[src/rtl/lsu_pkg.sv]
// Shared types and constants for the load/store unit: FSM states, RISC-V
// width codes and request-legality helpers.
package lsu_pkg;

  localparam int WORD_SIZE_DEF = 32;
  localparam int MEM_SIZE_DEF  = 1024;

  typedef enum logic [2:0] {
    ST_IDLE    = 3'd0,
    ST_RD_EN   = 3'd1,
    ST_RD_WAIT = 3'd2,
    ST_WR_EN   = 3'd3,
    ST_RESP    = 3'd4
  } lsu_state_e;

  localparam logic [2:0] F3_B  = 3'b000;
  localparam logic [2:0] F3_H  = 3'b001;
  localparam logic [2:0] F3_W  = 3'b010;
  localparam logic [2:0] F3_BU = 3'b100;
  localparam logic [2:0] F3_HU = 3'b101;

  // Unsigned widths exist only for loads; stores with them are rejected.
  function automatic logic f3_illegal(input logic [2:0] f3, input logic we);
    logic bad;
    case (f3)
      F3_B, F3_H, F3_W: bad = 1'b0;
      F3_BU, F3_HU:     bad = we;
      default:          bad = 1'b1;
    endcase
    return bad;
  endfunction

  function automatic logic f3_misaligned(input logic [2:0] f3, input logic [1:0] lane);
    logic bad;
    case (f3)
      F3_H, F3_HU: bad = lane[0];
      F3_W:        bad = (lane != 2'b00);
      default:     bad = 1'b0;
    endcase
    return bad;
  endfunction

endpackage

[src/rtl/lsu_align.sv]
// Lane extraction with sign/zero extension for loads, and read-modify-write
// merge of byte/halfword store data into a fetched word.
module lsu_align
  import lsu_pkg::*;
(
  input  logic [2:0]  funct3_i,
  input  logic [1:0]  lane_i,
  input  logic [31:0] word_i,
  input  logic [31:0] wdata_i,
  output logic [31:0] load_data_o,
  output logic [31:0] merged_o
);

  logic [7:0]  byte_s;
  logic [15:0] half_s;
  logic [4:0]  shamt_s;

  assign shamt_s = {lane_i, 3'b000};
  assign half_s  = lane_i[1] ? word_i[31:16] : word_i[15:0];

  // Select the addressed byte lane (little-endian).
  always_comb begin
    byte_s = 8'h00;
    case (lane_i)
      2'd0:    byte_s = word_i[7:0];
      2'd1:    byte_s = word_i[15:8];
      2'd2:    byte_s = word_i[23:16];
      2'd3:    byte_s = word_i[31:24];
      default: byte_s = 8'h00;
    endcase
  end

  // Extend loaded data and build the merged store word.
  always_comb begin
    load_data_o = 32'h0000_0000;
    merged_o    = word_i;
    case (funct3_i)
      F3_B: begin
        load_data_o = {{24{byte_s[7]}}, byte_s};
        merged_o    = (word_i & ~(32'h0000_00FF << shamt_s))
                    | ({24'h00_0000, wdata_i[7:0]} << shamt_s);
      end
      F3_H: begin
        load_data_o = {{16{half_s[15]}}, half_s};
        merged_o    = (word_i & ~(32'h0000_FFFF << shamt_s))
                    | ({16'h0000, wdata_i[15:0]} << shamt_s);
      end
      F3_W: begin
        load_data_o = word_i;
        merged_o    = wdata_i;
      end
      F3_BU: begin
        load_data_o = {24'h00_0000, byte_s};
        merged_o    = word_i;
      end
      F3_HU: begin
        load_data_o = {16'h0000, half_s};
        merged_o    = word_i;
      end
      default: begin
        load_data_o = 32'h0000_0000;
        merged_o    = word_i;
      end
    endcase
  end

endmodule

[src/rtl/load_store_unit.sv]
// Single-outstanding load/store unit in front of a strobe-triggered word
// memory; B/H stores are done as read-modify-write so the memory only sees whole words.
module load_store_unit
  import lsu_pkg::*;
#(
  parameter int WORD_SIZE = WORD_SIZE_DEF,
  parameter int MEM_SIZE  = MEM_SIZE_DEF
) (
  input  logic                 clk_i,
  input  logic                 rst_ni,
  input  logic                 req_valid_i,
  output logic                 req_ready_o,
  input  logic                 req_we_i,
  input  logic [2:0]           req_funct3_i,
  input  logic [WORD_SIZE-1:0] req_base_i,
  input  logic [WORD_SIZE-1:0] req_offset_i,
  input  logic [WORD_SIZE-1:0] req_wdata_i,
  output logic                 resp_valid_o,
  output logic [WORD_SIZE-1:0] resp_rdata_o,
  output logic                 resp_err_o,
  output logic                 en_mem_o,
  output logic                 mem_read_o,
  output logic                 mem_write_o,
  output logic [WORD_SIZE-1:0] mem_addr_base_o,
  output logic [WORD_SIZE-1:0] mem_addr_offset_o,
  output logic [WORD_SIZE-1:0] mem_val_o,
  input  logic [WORD_SIZE-1:0] mem_val_i
);

  localparam logic [WORD_SIZE-1:0] MEM_LIMIT = WORD_SIZE'(MEM_SIZE);
  localparam logic [WORD_SIZE-1:0] ZERO_W    = {WORD_SIZE{1'b0}};

  lsu_state_e state_q, state_d;
  logic [WORD_SIZE-1:0] addr_q, addr_d;
  logic [1:0]           lane_q, lane_d;
  logic [2:0]           f3_q, f3_d;
  logic                 we_q, we_d;
  logic [WORD_SIZE-1:0] wdata_q, wdata_d;
  logic [WORD_SIZE-1:0] mem_val_q, mem_val_d;
  logic                 en_q, en_d;
  logic                 rd_q, rd_d;
  logic                 wr_q, wr_d;
  logic                 ready_q, ready_d;
  logic                 resp_valid_q, resp_valid_d;
  logic                 resp_err_q, resp_err_d;
  logic [WORD_SIZE-1:0] resp_rdata_q, resp_rdata_d;

  logic [WORD_SIZE-1:0] ea_s;
  logic [WORD_SIZE-1:0] widx_s;
  logic                 req_err_s;
  logic                 accept_s;
  logic [31:0]          load_data_s;
  logic [31:0]          merged_s;

  assign ea_s      = req_base_i + req_offset_i;
  assign widx_s    = {2'b00, ea_s[WORD_SIZE-1:2]};
  assign req_err_s = f3_illegal(req_funct3_i, req_we_i)
                   | f3_misaligned(req_funct3_i, ea_s[1:0])
                   | (widx_s >= MEM_LIMIT);
  assign accept_s  = req_valid_i & ready_q;

  lsu_align u_align (
    .funct3_i    (f3_q),
    .lane_i      (lane_q),
    .word_i      (mem_val_i),
    .wdata_i     (wdata_q),
    .load_data_o (load_data_s),
    .merged_o    (merged_s)
  );

  // Next-state and next-output computation; outputs follow the next state so they are registered.
  always_comb begin
    state_d      = state_q;
    addr_d       = addr_q;
    lane_d       = lane_q;
    f3_d         = f3_q;
    we_d         = we_q;
    wdata_d      = wdata_q;
    mem_val_d    = mem_val_q;
    resp_err_d   = 1'b0;
    resp_rdata_d = ZERO_W;
    case (state_q)
      ST_IDLE: begin
        if (accept_s) begin
          addr_d    = widx_s;
          lane_d    = ea_s[1:0];
          f3_d      = req_funct3_i;
          we_d      = req_we_i;
          wdata_d   = req_wdata_i;
          mem_val_d = (req_we_i && (req_funct3_i == F3_W)) ? req_wdata_i : ZERO_W;
          if (req_err_s) begin
            resp_err_d = 1'b1;
            state_d    = ST_RESP;
          end else if (req_we_i && (req_funct3_i == F3_W)) begin
            state_d = ST_WR_EN;
          end else begin
            state_d = ST_RD_EN;
          end
        end else begin
          state_d = ST_IDLE;
        end
      end
      ST_RD_EN:   state_d = ST_RD_WAIT;
      ST_RD_WAIT: begin
        if (we_q) begin
          mem_val_d = merged_s;
          state_d   = ST_WR_EN;
        end else begin
          resp_rdata_d = load_data_s;
          state_d      = ST_RESP;
        end
      end
      ST_WR_EN:   state_d = ST_RESP;
      ST_RESP:    state_d = ST_IDLE;
      default:    state_d = ST_IDLE;
    endcase

    en_d         = (state_d == ST_RD_EN) || (state_d == ST_WR_EN);
    rd_d         = (state_d == ST_RD_EN);
    wr_d         = (state_d == ST_WR_EN);
    ready_d      = (state_d == ST_IDLE);
    resp_valid_d = (state_d == ST_RESP);
  end

  // State and output registers; reset aborts any access in flight.
  always_ff @(posedge clk_i or negedge rst_ni) begin
    if (!rst_ni) begin
      state_q      <= ST_IDLE;
      addr_q       <= ZERO_W;
      lane_q       <= 2'b00;
      f3_q         <= 3'b000;
      we_q         <= 1'b0;
      wdata_q      <= ZERO_W;
      mem_val_q    <= ZERO_W;
      en_q         <= 1'b0;
      rd_q         <= 1'b0;
      wr_q         <= 1'b0;
      ready_q      <= 1'b1;
      resp_valid_q <= 1'b0;
      resp_err_q   <= 1'b0;
      resp_rdata_q <= ZERO_W;
    end else begin
      state_q      <= state_d;
      addr_q       <= addr_d;
      lane_q       <= lane_d;
      f3_q         <= f3_d;
      we_q         <= we_d;
      wdata_q      <= wdata_d;
      mem_val_q    <= mem_val_d;
      en_q         <= en_d;
      rd_q         <= rd_d;
      wr_q         <= wr_d;
      ready_q      <= ready_d;
      resp_valid_q <= resp_valid_d;
      resp_err_q   <= resp_err_d;
      resp_rdata_q <= resp_rdata_d;
    end
  end

  assign req_ready_o       = ready_q;
  assign resp_valid_o      = resp_valid_q;
  assign resp_err_o        = resp_err_q;
  assign resp_rdata_o      = resp_rdata_q;
  assign en_mem_o          = en_q;
  assign mem_read_o        = rd_q;
  assign mem_write_o       = wr_q;
  assign mem_addr_base_o   = addr_q;
  assign mem_addr_offset_o = ZERO_W;
  assign mem_val_o         = mem_val_q;

endmodule
[config.mk]
export PLATFORM = ihp-sg13g2
export DESIGN_NAME = load_store_unit
export DESIGN_NICKNAME = d
export VERILOG_FILES = /design/src/rtl/lsu_pkg.sv /design/src/rtl/lsu_align.sv /design/src/rtl/load_store_unit.sv
export SDC_FILE = /design/constraint.sdc
export NUM_CORES = 1
export LEC_CHECK = 0
export BUFFER_PORTS_ARGS = -buffer_cell sg13g2_buf_2
export CAP_MARGIN = 40
export CORE_MARGIN = 17
export CORE_UTILIZATION = 60
export CTS_CLUSTER_SIZE = 8
export DETAILED_ROUTE_END_ITERATION = 10
export HOLD_SLACK_MARGIN = 0.08
export PLACE_DENSITY = 0.86
export SLEW_MARGIN = 25
export SYNTH_ARGS = -nofsm -noshare
export SYNTH_HDL_FRONTEND = slang
export SYNTH_HIERARCHICAL = 1
export SYNTH_SLANG_ARGS = --single-unit
[constraint.sdc]
create_clock -name clk_i -period 4.5 [get_ports clk_i]
set_clock_uncertainty 0.2 [all_clocks]
set_input_delay 1.125 -clock clk_i [delete_from_list [all_inputs] [get_ports clk_i]]
set_output_delay 1.125 -clock clk_i [all_outputs]
set_load 0.02 [all_outputs]
==> run summary, run 1 <==
final cycle utilization of the critical path = 79.5%
xor/xnor share of the synthesized area = 5.15%
CP bufs+invs = 1
Seq/Total Area, Yosys = 39.0%
cts bufs inserted = 49
synthesis-stage register bit count = 139
worst vdd ir = 0.00447 V
synth top area cells = dfrbpq_1, mux2_1, nand3_1, o21ai_1, buf_1
# IOs = 269
area growth from synthesis to layout = 19.6%
vias in the first global route = 9,198
CP most frequent cell = a221oi_1
Slew HR = 78.9%
initial antenna violation count = 0
setup tns final = 0 ps
final hold vios = 0
first-pass GRT wire length = 63,300 um
crit-path cells = buf_2 -> a21o_1 -> a221oi_1 -> nand2_1 -> a221oi_1 -> o21ai_1 -> o21ai_1 -> mux2_1 -> a221oi_1 -> nand4_1 -> or4_1 -> nor4_2
Synth area leader = dfrbpq_1
DRC viols = 0
Max stage delay cell, worst path = a221oi_1
startpoint types = input port
area fraction of the dominant cell type after synthesis = 39.0%
max-fanout violation count = 1
diode count = 0
Overflow after GRT = 0
CTS tree = done
crit end category = flop
Placement Setup Slack = 568 ps
Pwr Density = 220 nW/um^2
PortBufs = 234
Post-CTS Setup Bufs = 0
CP required = 4520 ps
total wire length = 42,100 um
CP max stage delay = 450 ps
critical path arrival = 3600 ps
crit path kind = input port to flop
Yosys warnings = 4
Root Driver = buf_8
Max Root-Sink Buffers = 3
HPWL after DPL = 33,900 um
compound-gate portion of the synthesized area = 16.2%
die area = 41,900 um^2
worst-margin pin slew = 530 ps
Worst-path clk slew = 20 ps
Vias/cell = 6.46
DRT iter0 DRCs = 699
largest net degree at the start of global routing = 17
Largest delay share family, worst path = compound AO/OA/AOI/OAI gates
Syn Inst Count = 1,184
fin. max-slew vios = 0
share of cells above drive strength 1 = 20.1%
later-pin clock latency in the skew report = 380 ps
fin nets = 1,605
Setup-failing EPs final = 0
overall global routing resource usage = 13.0%
first drt pass iteration count = 5
Std-Cell Rows = 44
smallest setup slack after layout = 925 ps
htree depth = 5
Mapped Area = 17,500 um^2
DR WL/cell = 28.5 um
Core ar. = 28,300 um^2
Chip Width = 205 um
post-cts resize count = 0
RSZ-0062 raised after global routing = no
Total Power = 0.00460 W
Hold Path Class = flop to flop
routed via count = 9,555
Synth cell types = 39
total of max-cap violations = 0
status = finished with violations
Critical Path Fanout Max = 7
post-synthesis simple-gate area fraction = 23.1%
Avg Synthesized Cell Area = 14.8 um^2
CTS Hold Bufs = 0
Starting Density = 61.7%
n_taps = 0
minimum clock period = 3580 ps
Antenna Nets Post-Route = 0
Placer Congestion = 0.563
mux cell area share after synthesis = 8.11%
largest family of logic cells by synthesized area = simple AND/OR/NAND/NOR gates
Leak = 617 nW
CTS sink cnt = 139
f_max = 280 MHz
failing checks = max-fanout violations
Die Ht = 205 um
[layout by cell type (no fill, tap or decap), types with 6 or more instances in the layout]
master	n
nor3_1	18
a221oi_1	19
xor2_1	29
buf_16	16
and3_1	10
or2_1	11
nand2b_1	29
tielo	34
a21o_1	29
nand3_1	104
nand4_1	9
nor4_1	7
nor2_1	71
o21ai_1	96
and2_1	48
buf_1	104
a22oi_1	67
inv_1	51
or3_1	6
nand2_1	73
nor2b_1	44
xnor2_1	33
a21oi_1	65
dfrbpq_1	139
buf_2	235
buf_8	33
mux2_1	77
[cells in the mapped netlist, drive strengths merged]
cell type,number
and2,48
a21o,29
or2,14
nand3,104
nor4,9
nor3,18
a221oi,19
xnor2,33
xor2,29
nand2b,29
or3,9
or4,6
dfrbpq,139
mux2,78
nor2,72
buf,137
nand3b,2
a22oi,67
inv,40
and3,10
nor2b,45
nand2,73
tielo,1
nand4,9
o21ai,96
and4,3
a21oi,65
[per-stage QoR]
| step | utilization (%) | hold WS, ps | std cells | instance area, um^2 |
|---|---|---|---|---|
| after floorplan | - | 82.1 | 1217 | 17700 |
| after global placement | 68.2 | 71.4 | 1419 | 19300 |
| after detailed placement | 68.2 | 80.3 | 1419 | 19300 |
| after CTS | 73.8 | 87.8 | 1479 | 20900 |
| after global routing | 73.8 | 109 | 1479 | 20900 |
| final | 73.8 | 84.1 | 1479 | 20900 |
[power breakdown]
part | internal [W] | total [W] | switching [W]
registers | 0.00195 | 0.00206 | 0.000108
logic | 0.000440 | 0.00104 | 0.000596
clock network | 0.00106 | 0.00151 | 0.000446
[final timing paths]
kind / startpoint / cells after the start / end / slack, ps
min in group asynchronous: rst_ni / 1 / resp_rdata_o[30]$_DFF_PN0_ / 770
min reg2reg: mem_addr_base_o[13]$_DFFE_PN0P_ / 2 / mem_addr_base_o[13]$_DFFE_PN0P_ / 80
max in group asynchronous: rst_ni / 5 / wdata_q[18]$_DFFE_PN0P_ / 2410
max: req_offset_i[2] / 12 / mem_read_o$_DFF_PN0_ / 920
max reg2reg: state_q[1]$_DFF_PN0_ / 10 / mem_val_o[14]$_DFFE_PN0P_ / 2280
min: mem_addr_base_o[13]$_DFFE_PN0P_ / 2 / mem_addr_base_o[13]$_DFFE_PN0P_ / 80
[flip-flops by register name, summed over array words and instances, names as in the netlist]
signal,count
mem_addr_base_o,30
resp_err_o,1
req_ready_o,1
resp_valid_o,1
resp_rdata_o,32
f3_q,3
mem_val_o,32
state_q,2
we_q,1
lane_q,2
mem_write_o,1
mem_read_o,1
wdata_q,32
[routing by layer]
metal | global-route usage [%] | vias up | routed length (um) | share of wire (%)
Metal5 | 0 | - | 44 | 0.10
Metal1 | - | 4750 | - | -
Metal2 | 33.0 | 4384 | 21100 | 50
Metal4 | 0.698 | 4 | 2690 | 6.4
Metal3 | 19.7 | 417 | 18300 | 43
[worst min-delay path: cells and delay by family, from the launching register on]
family             cells  cell delay, ps
DFF                    1             170
AOI/OAI and AO/OA      1              40
and+or+nand+nor        1              40
[logic make-up after synthesis]
kind of cell / after synthesis
DFF: 139
AOI/OAI and AO/OA: 276
and+or+nand+nor: 451
other: 1
muxes: 78
xor gates and xnor gates: 62
buffers and inverters: 177
[area by class of cell]
class,count,area [um^2]
multi-input cells,867,9180
tie cells,34,247
clock buffers,49,1500
inverters,40,218
fillers,1289,7440
repair buffers,339,2890
flip-flops and latches,139,6810
clock inverters,11,59.9
Power figures use the tool's default switching activity.
==> run 2, diff against run 1 <==
CORE_UTILIZATION = 55   (was 60)
PLACE_DENSITY = 0.79   (was 0.86)
clock period = 3.3 ns   (was 4.5 ns; I/O delays follow)
==> run summary, run 2 (synthesized netlist as in run 1, its figures left out) <==
CTS sink cnt = 139 (unchanged)
final hold vios = 0 (unchanged)
Max Root-Sink Buffers = 3 (unchanged)
crit path kind = input port to flop (unchanged)
CTS Hold Bufs = 0 (unchanged)
placed instance area = 19,500 um^2 (was 19,300 um^2)
crit-path cells = buf_2 -> a21o_1 -> a221oi_1 -> nand2_1 -> a221oi_1 -> buf_8 -> buf_1 -> o21ai_1 -> a221oi_1 -> xor2_1 -> nor2b_2 -> nand4_1 -> nor4_2 -> a21o_1 (was buf_2 -> a21o_1 -> a221oi_1 -> nand2_1 -> a221oi_1 -> o21ai_1 -> o21ai_1 -> mux2_1 -> a221oi_1 -> nand4_1 -> or4_1 -> nor4_2)
max-fanout violation count = 1 (unchanged)
routed via count = 9,464 (was 9,555)
diode count = 0 (unchanged)
Worst-path clk slew = 20 ps (about the same)
Metal4 GRT Util = 0.666% (was 0.698%)
Vias/cell = 6.34 (was 6.46)
cts bufs inserted = 49 (unchanged)
minimum clock period = 3090 ps
total wire length = 42,300 um (was 42,100 um)
setup tns final = 0 ps (unchanged)
register area = 6810 um^2 (unchanged)
worst vdd ir = 0.00674 V (was 0.00447 V)
Chip Width = 212 um (was 205 um)
CP bufs+invs = 3 (was 1)
CP most frequent cell = a221oi_1 (unchanged)
Leak = 760 nW (was 617 nW)
Starting Density = 56.6% (was 61.7%)
HPWL after DPL = 34,300 um (was 33,900 um)
share of cells above drive strength 1 = 20.0% (was 20.1%)
final core occ = 68.1% (was 73.8%)
Slew HR = 77.5% (was 78.9%)
first drt pass iteration count = 5 (unchanged)
later-pin clock latency in the skew report = 370 ps (was 380 ps)
CTS tree = done (unchanged)
DR WL/cell = 28.3 um (was 28.5 um)
total of max-cap violations = 0 (unchanged)
CP max stage delay = 240 ps (was 450 ps)
Die Ht = 212 um (was 205 um)
die area = 45,100 um^2 (was 41,900 um^2)
Post-CTS Setup Bufs = 0 (unchanged)
htree depth = 5 (unchanged)
Antenna Nets Post-Route = 0 (unchanged)
RSZ-0062 raised after global routing = no (unchanged)
global routing's busiest layer = Metal2 (unchanged)
reg2reg setup slack = 1350 ps (was 2280 ps)
# IOs = 269 (unchanged)
Critical Path Fanout Max = 7 (unchanged)
Hold Path Class = flop to flop (unchanged)
largest net degree at the start of global routing = 17 (unchanged)
overall global routing resource usage = 12.2% (was 13.0%)
PortBufs = 234 (unchanged)
Metal3 Usage GRT = 18.8% (was 19.7%)
Largest delay share family, worst path = compound AO/OA/AOI/OAI gates (unchanged)
fin nets = 1,619 (was 1,605)
area growth from synthesis to layout = 20.3% (was 19.6%)
Std-Cell Rows = 46 (was 44)
Root Driver = buf_8 (unchanged)
startpoint types = input port (unchanged)
critical path arrival = 3140 ps (was 3600 ps)
DRT iter0 DRCs = 687 (was 699)
Placer Congestion = 0.555 (was 0.563)
n_taps = 0 (unchanged)
vias in the first global route = 9,328 (was 9,198)
crit end category = flop (unchanged)
status = finished with violations (unchanged)
design area = 21,000 um^2 (was 20,900 um^2)
first-pass GRT wire length = 63,900 um (was 63,300 um)
worst-margin pin slew = 564 ps (was 530 ps)
filler instances = 1,520 (was 1,289)
Overflow after GRT = 0 (unchanged)
CP required = 3340 ps (was 4520 ps)
Max stage delay cell, worst path = a221oi_1 (unchanged)
most frequent cells in the layout = buf_2, dfrbpq_1, buf_1, nand3_1, o21ai_1 (was buf_2, dfrbpq_1, nand3_1, buf_1, o21ai_1)
final cycle utilization of the critical path = 93.7%
DRC viols = 0 (unchanged)
Setup-failing EPs final = 0 (unchanged)
failing checks = max-fanout violations (unchanged)
post-cts resize count = 0 (unchanged)
Multi-input gate area = 9180 um^2 (unchanged)
commonest non-fill, non-tap cell in the layout = buf_2 (unchanged)
f_max = 323 MHz
initial antenna violation count = 0 (unchanged)
fin. max-slew vios = 0 (unchanged)
Core ar. = 30,900 um^2 (was 28,300 um^2)
Metal2 GRT Util = 30.7% (was 33.0%)
Pwr Density = 300 nW/um^2 (was 220 nW/um^2)
## run 2: area by class of cell
| class | instances | area share, % |
|---|---|---|
| timing repair buffer | 353 | 14.3 |
| multi-input combinational | 867 | 43.7 |
| sequential | 139 | 32.4 |
| inverter | 40 | 1.04 |
| clock inverter | 11 | 0.285 |
| tie | 34 | 1.17 |
| clock buffer | 49 | 7.15 |
## run 2: routing by layer
layer	wire (um)	up-vias
Metal1	-	4777
Metal3	18200	358
Metal5	78	-
Metal4	2330	9
Metal2	21600	4320
## run 2: tightest hold or removal path: stages (launching register included)
cell,delay [ps]
dfrbpq_1,170
nand2_1,30
o21ai_1,40
## run 2: final timing paths
kind | startpoint | to | cells past startpoint
worst min register to register | mem_addr_base_o[13]$_DFFE_PN0P_ | mem_addr_base_o[13]$_DFFE_PN0P_ | 2
worst max-delay path | req_offset_i[2] | state_q[1]$_DFF_PN0_ | 14
max in group asynchronous | rst_ni | wdata_q[20]$_DFFE_PN0P_ | 4
worst max register to register | lane_q[1]$_DFFE_PN0P_ | mem_val_o[21]$_DFFE_PN0P_ | 8
min in group asynchronous | rst_ni | mem_val_o[3]$_DFFE_PN0P_ | 1
worst min-delay path | mem_addr_base_o[13]$_DFFE_PN0P_ | mem_addr_base_o[13]$_DFFE_PN0P_ | 2
## run 2: stage by stage
step,hold slack [ps],cells,total power (W),worst slack [ps]
after detailed placement,76.5,1433,0.00423,-138
after global routing,104,1493,0.00655,78.3
after floorplan,82.1,1217,0.00376,273
after global placement,72.0,1433,0.00420,-38.1
after CTS,83.0,1493,0.00630,235
final,78.2,1493,0.00630,207
## run 2: report_power, final
part / total, W / internal, W / switching, W
Sequential: 0.00281 / 0.00266 / 0.000150
Combinational: 0.00142 / 0.000608 / 0.000816
Clock: 0.00207 / 0.00145 / 0.000623
Total: 0.00630 / 0.00472 / 0.00159
==> run 3, diff against run 2 <==
GPL_TIMING_DRIVEN = 0   (was not set)
==> run summary, run 3 (synthesized netlist as in run 1, its figures left out) <==
commonest non-fill, non-tap cell in the layout = buf_2 (unchanged)
Slew HR = 82.3% (was 77.5%)
share of power burned in registers = 43.9% (was 44.6%)
worst-margin pin slew = 443 ps (was 564 ps)
crit end category = flop (unchanged)
initial antenna violation count = 0 (unchanged)
DRC viols = 0 (unchanged)
total of max-cap violations = 0 (unchanged)
worst vdd ir = 0.0110 V (was 0.00674 V)
area growth from synthesis to layout = 24.4% (was 20.3%)
Root Driver = buf_8 (unchanged)
total wire length = 46,100 um (was 42,300 um)
DRT iter0 DRCs = 825 (was 687)
Die Ht = 212 um (unchanged)
Logic pwr share = 23.9% (was 22.6%)
Setup-failing EPs final = 0 (unchanged)
power share of the clock group = 32.3% (was 32.8%)
Antenna Nets Post-Route = 0 (unchanged)
crit path to = mem_read_o$_DFF_PN0_ (was state_q[1]$_DFF_PN0_)
most frequent cells in the layout = buf_2, buf_1, dfrbpq_1, nand3_1, o21ai_1 (was buf_2, dfrbpq_1, buf_1, nand3_1, o21ai_1)
Sw Share = 25.5% (was 25.2%)
fin. max-slew vios = 0 (unchanged)
CP required = 3310 ps (was 3340 ps)
Overflow after GRT = 0 (unchanged)
Worst-path clk slew = 20 ps (about the same)
Starting Density = 56.6% (unchanged)
startpoint types = input port (unchanged)
Chip Width = 212 um (unchanged)
f_max = 316 MHz (was 323 MHz)
DR WL/cell = 29.5 um (was 28.3 um)
later-pin clock latency in the skew report = 370 ps (about the same)
global routing's busiest layer = Metal2 (unchanged)
PortBufs = 203 (was 234)
fin cells = 1,566 (was 1,493)
failing checks = max-fanout violations (unchanged)
placed instance area = 20,200 um^2 (was 19,500 um^2)
reg2reg setup slack = 1350 ps (about the same)
filler instances = 1,526 (was 1,520)
setup tns final = 0 ps (unchanged)
Metal4 GRT Util = 0.989% (was 0.666%)
register area = 6810 um^2 (unchanged)
HPWL after DPL = 37,400 um (was 34,300 um)
largest net degree at the start of global routing = 17 (unchanged)
first-pass GRT wire length = 68,400 um (was 63,900 um)
Hold Path Class = flop to flop (unchanged)
CTS tree = done (unchanged)
overall global routing resource usage = 13.2% (was 12.2%)
R2R cell count = 10 (was 8)
Placer Congestion = 0.552 (was 0.555)
cts bufs inserted = 49 (unchanged)
CTS Hold Bufs = 0 (unchanged)
Multi-input gate area = 9180 um^2 (unchanged)
Hold Path Stages = 2 (unchanged)
design area = 21,800 um^2 (was 21,000 um^2)
Core ar. = 30,900 um^2 (unchanged)
smallest setup slack after layout = 139 ps (was 207 ps)
routed via count = 9,980 (was 9,464)
Net Sw Power = 0.00163 W (was 0.00159 W)
Metal2 GRT Util = 33.1% (was 30.7%)
CTS sink cnt = 139 (unchanged)
crit path kind = input port to flop (unchanged)
Vias/cell = 6.37 (was 6.34)
htree depth = 5 (unchanged)
Placement Setup Slack = -320 ps (was -138 ps)
Leak = 721 nW (was 760 nW)
r2r startpoint = f3_q[1]$_DFFE_PN0P_ (was lane_q[1]$_DFFE_PN0P_)
fin nets = 1,692 (was 1,619)
minimum clock period = 3160 ps (was 3090 ps)
final hold vios = 0 (unchanged)
# IOs = 269 (unchanged)
Std-Cell Rows = 46 (unchanged)
Metal3 Usage GRT = 20.1% (was 18.8%)
n_taps = 0 (unchanged)
die area = 45,100 um^2 (unchanged)
critical path arrival = 3170 ps (was 3140 ps)
P_int = 0.00477 W (was 0.00472 W)
Pwr Density = 294 nW/um^2 (was 300 nW/um^2)
vias in the first global route = 9,852 (was 9,328)
first drt pass iteration count = 5 (unchanged)
Crit Reg-Reg Endpoint = mem_val_o[26]$_DFFE_PN0P_ (was mem_val_o[21]$_DFFE_PN0P_)
Worst Setup SP = req_offset_i[3] (was req_offset_i[2])
Max Root-Sink Buffers = 3 (unchanged)
status = finished with violations (unchanged)
share of cells above drive strength 1 = 19.0% (was 20.0%)
diode count = 0 (unchanged)
max-fanout violation count = 1 (unchanged)
Critical Path Fanout Max = 8 (was 7)
placed insts = 1,504 (was 1,433)
final cycle utilization of the critical path = 95.8% (was 93.7%)
==> run 3: worst min-delay path by stage <==
| stage | start | endpoint |
|---|---|---|
| finish | mem_addr_base_o[26]$_DFFE_PN0P_ | mem_addr_base_o[26]$_DFFE_PN0P_ |
| global route | mem_addr_base_o[5]$_DFFE_PN0P_ | mem_addr_base_o[5]$_DFFE_PN0P_ |
| CTS | mem_addr_base_o[5]$_DFFE_PN0P_ | mem_addr_base_o[5]$_DFFE_PN0P_ |
| detailed placement | mem_addr_base_o[26]$_DFFE_PN0P_ | mem_addr_base_o[26]$_DFFE_PN0P_ |
| global placement | mem_addr_base_o[4]$_DFFE_PN0P_ | mem_addr_base_o[4]$_DFFE_PN0P_ |
| floorplan | lane_q[1]$_DFFE_PN0P_ | lane_q[1]$_DFFE_PN0P_ |
==> run 3: per-stage QoR <==
stage	utilization (%)	power [W]	hold WS, ps
2_1_floorplan	-	0.00376	82.1
3_3_place_gp	63.3	0.00424	71.8
3_5_place_dp	65.3	0.00432	77.2
4_1_cts	70.4	0.00639	84.2
5_1_grt	70.4	0.00664	99.3
6_report	70.4	0.00640	84.3
==> run 3: power by group through the flow <==
stage                     logic, W  registers (W)  clock network (W)
after floorplan           0.000871        0.00288                  0
after global placement     0.00142        0.00283                  0
after detailed placement   0.00150        0.00282                  0
after CTS                  0.00151        0.00281            0.00207
after global routing       0.00165        0.00283            0.00216
final                      0.00153        0.00281            0.00207
==> run 3: area by class of cell <==
type | count | area share [%]
buffer | 137 | 5.81
clock buffer | 49 | 6.92
clock inverter | 11 | 0.275
inverter | 40 | 1.00
multi-input combinational | 867 | 42.2
sequential | 139 | 31.3
tie | 34 | 1.13
timing repair buffer | 289 | 11.3
==> run 3: critical path, stage by stage <==
cell and delay, ps:
buf_2 80, a21o_1 120, a221oi_1 200, nand2_1 120
a221oi_1 150, buf_2 140, buf_8 90, buf_1 170
or3_2 150, and4_1 160, nand4_1 150, nor3_1 140
nand4_1 280, or4_1 290, nor4_2 110
==> run 3: per-layer routing <==
layer	up-vias	wire length [um]
Metal4	4	3200
Metal3	448	19900
Metal1	4926	-
Metal2	4602	23000
Metal5	-	42
==> run 3: repair_timing <==
item,CTS,global route
gates resized for setup,0,0
endpoints found under the setup margin,0,5
setup buffers,0,2
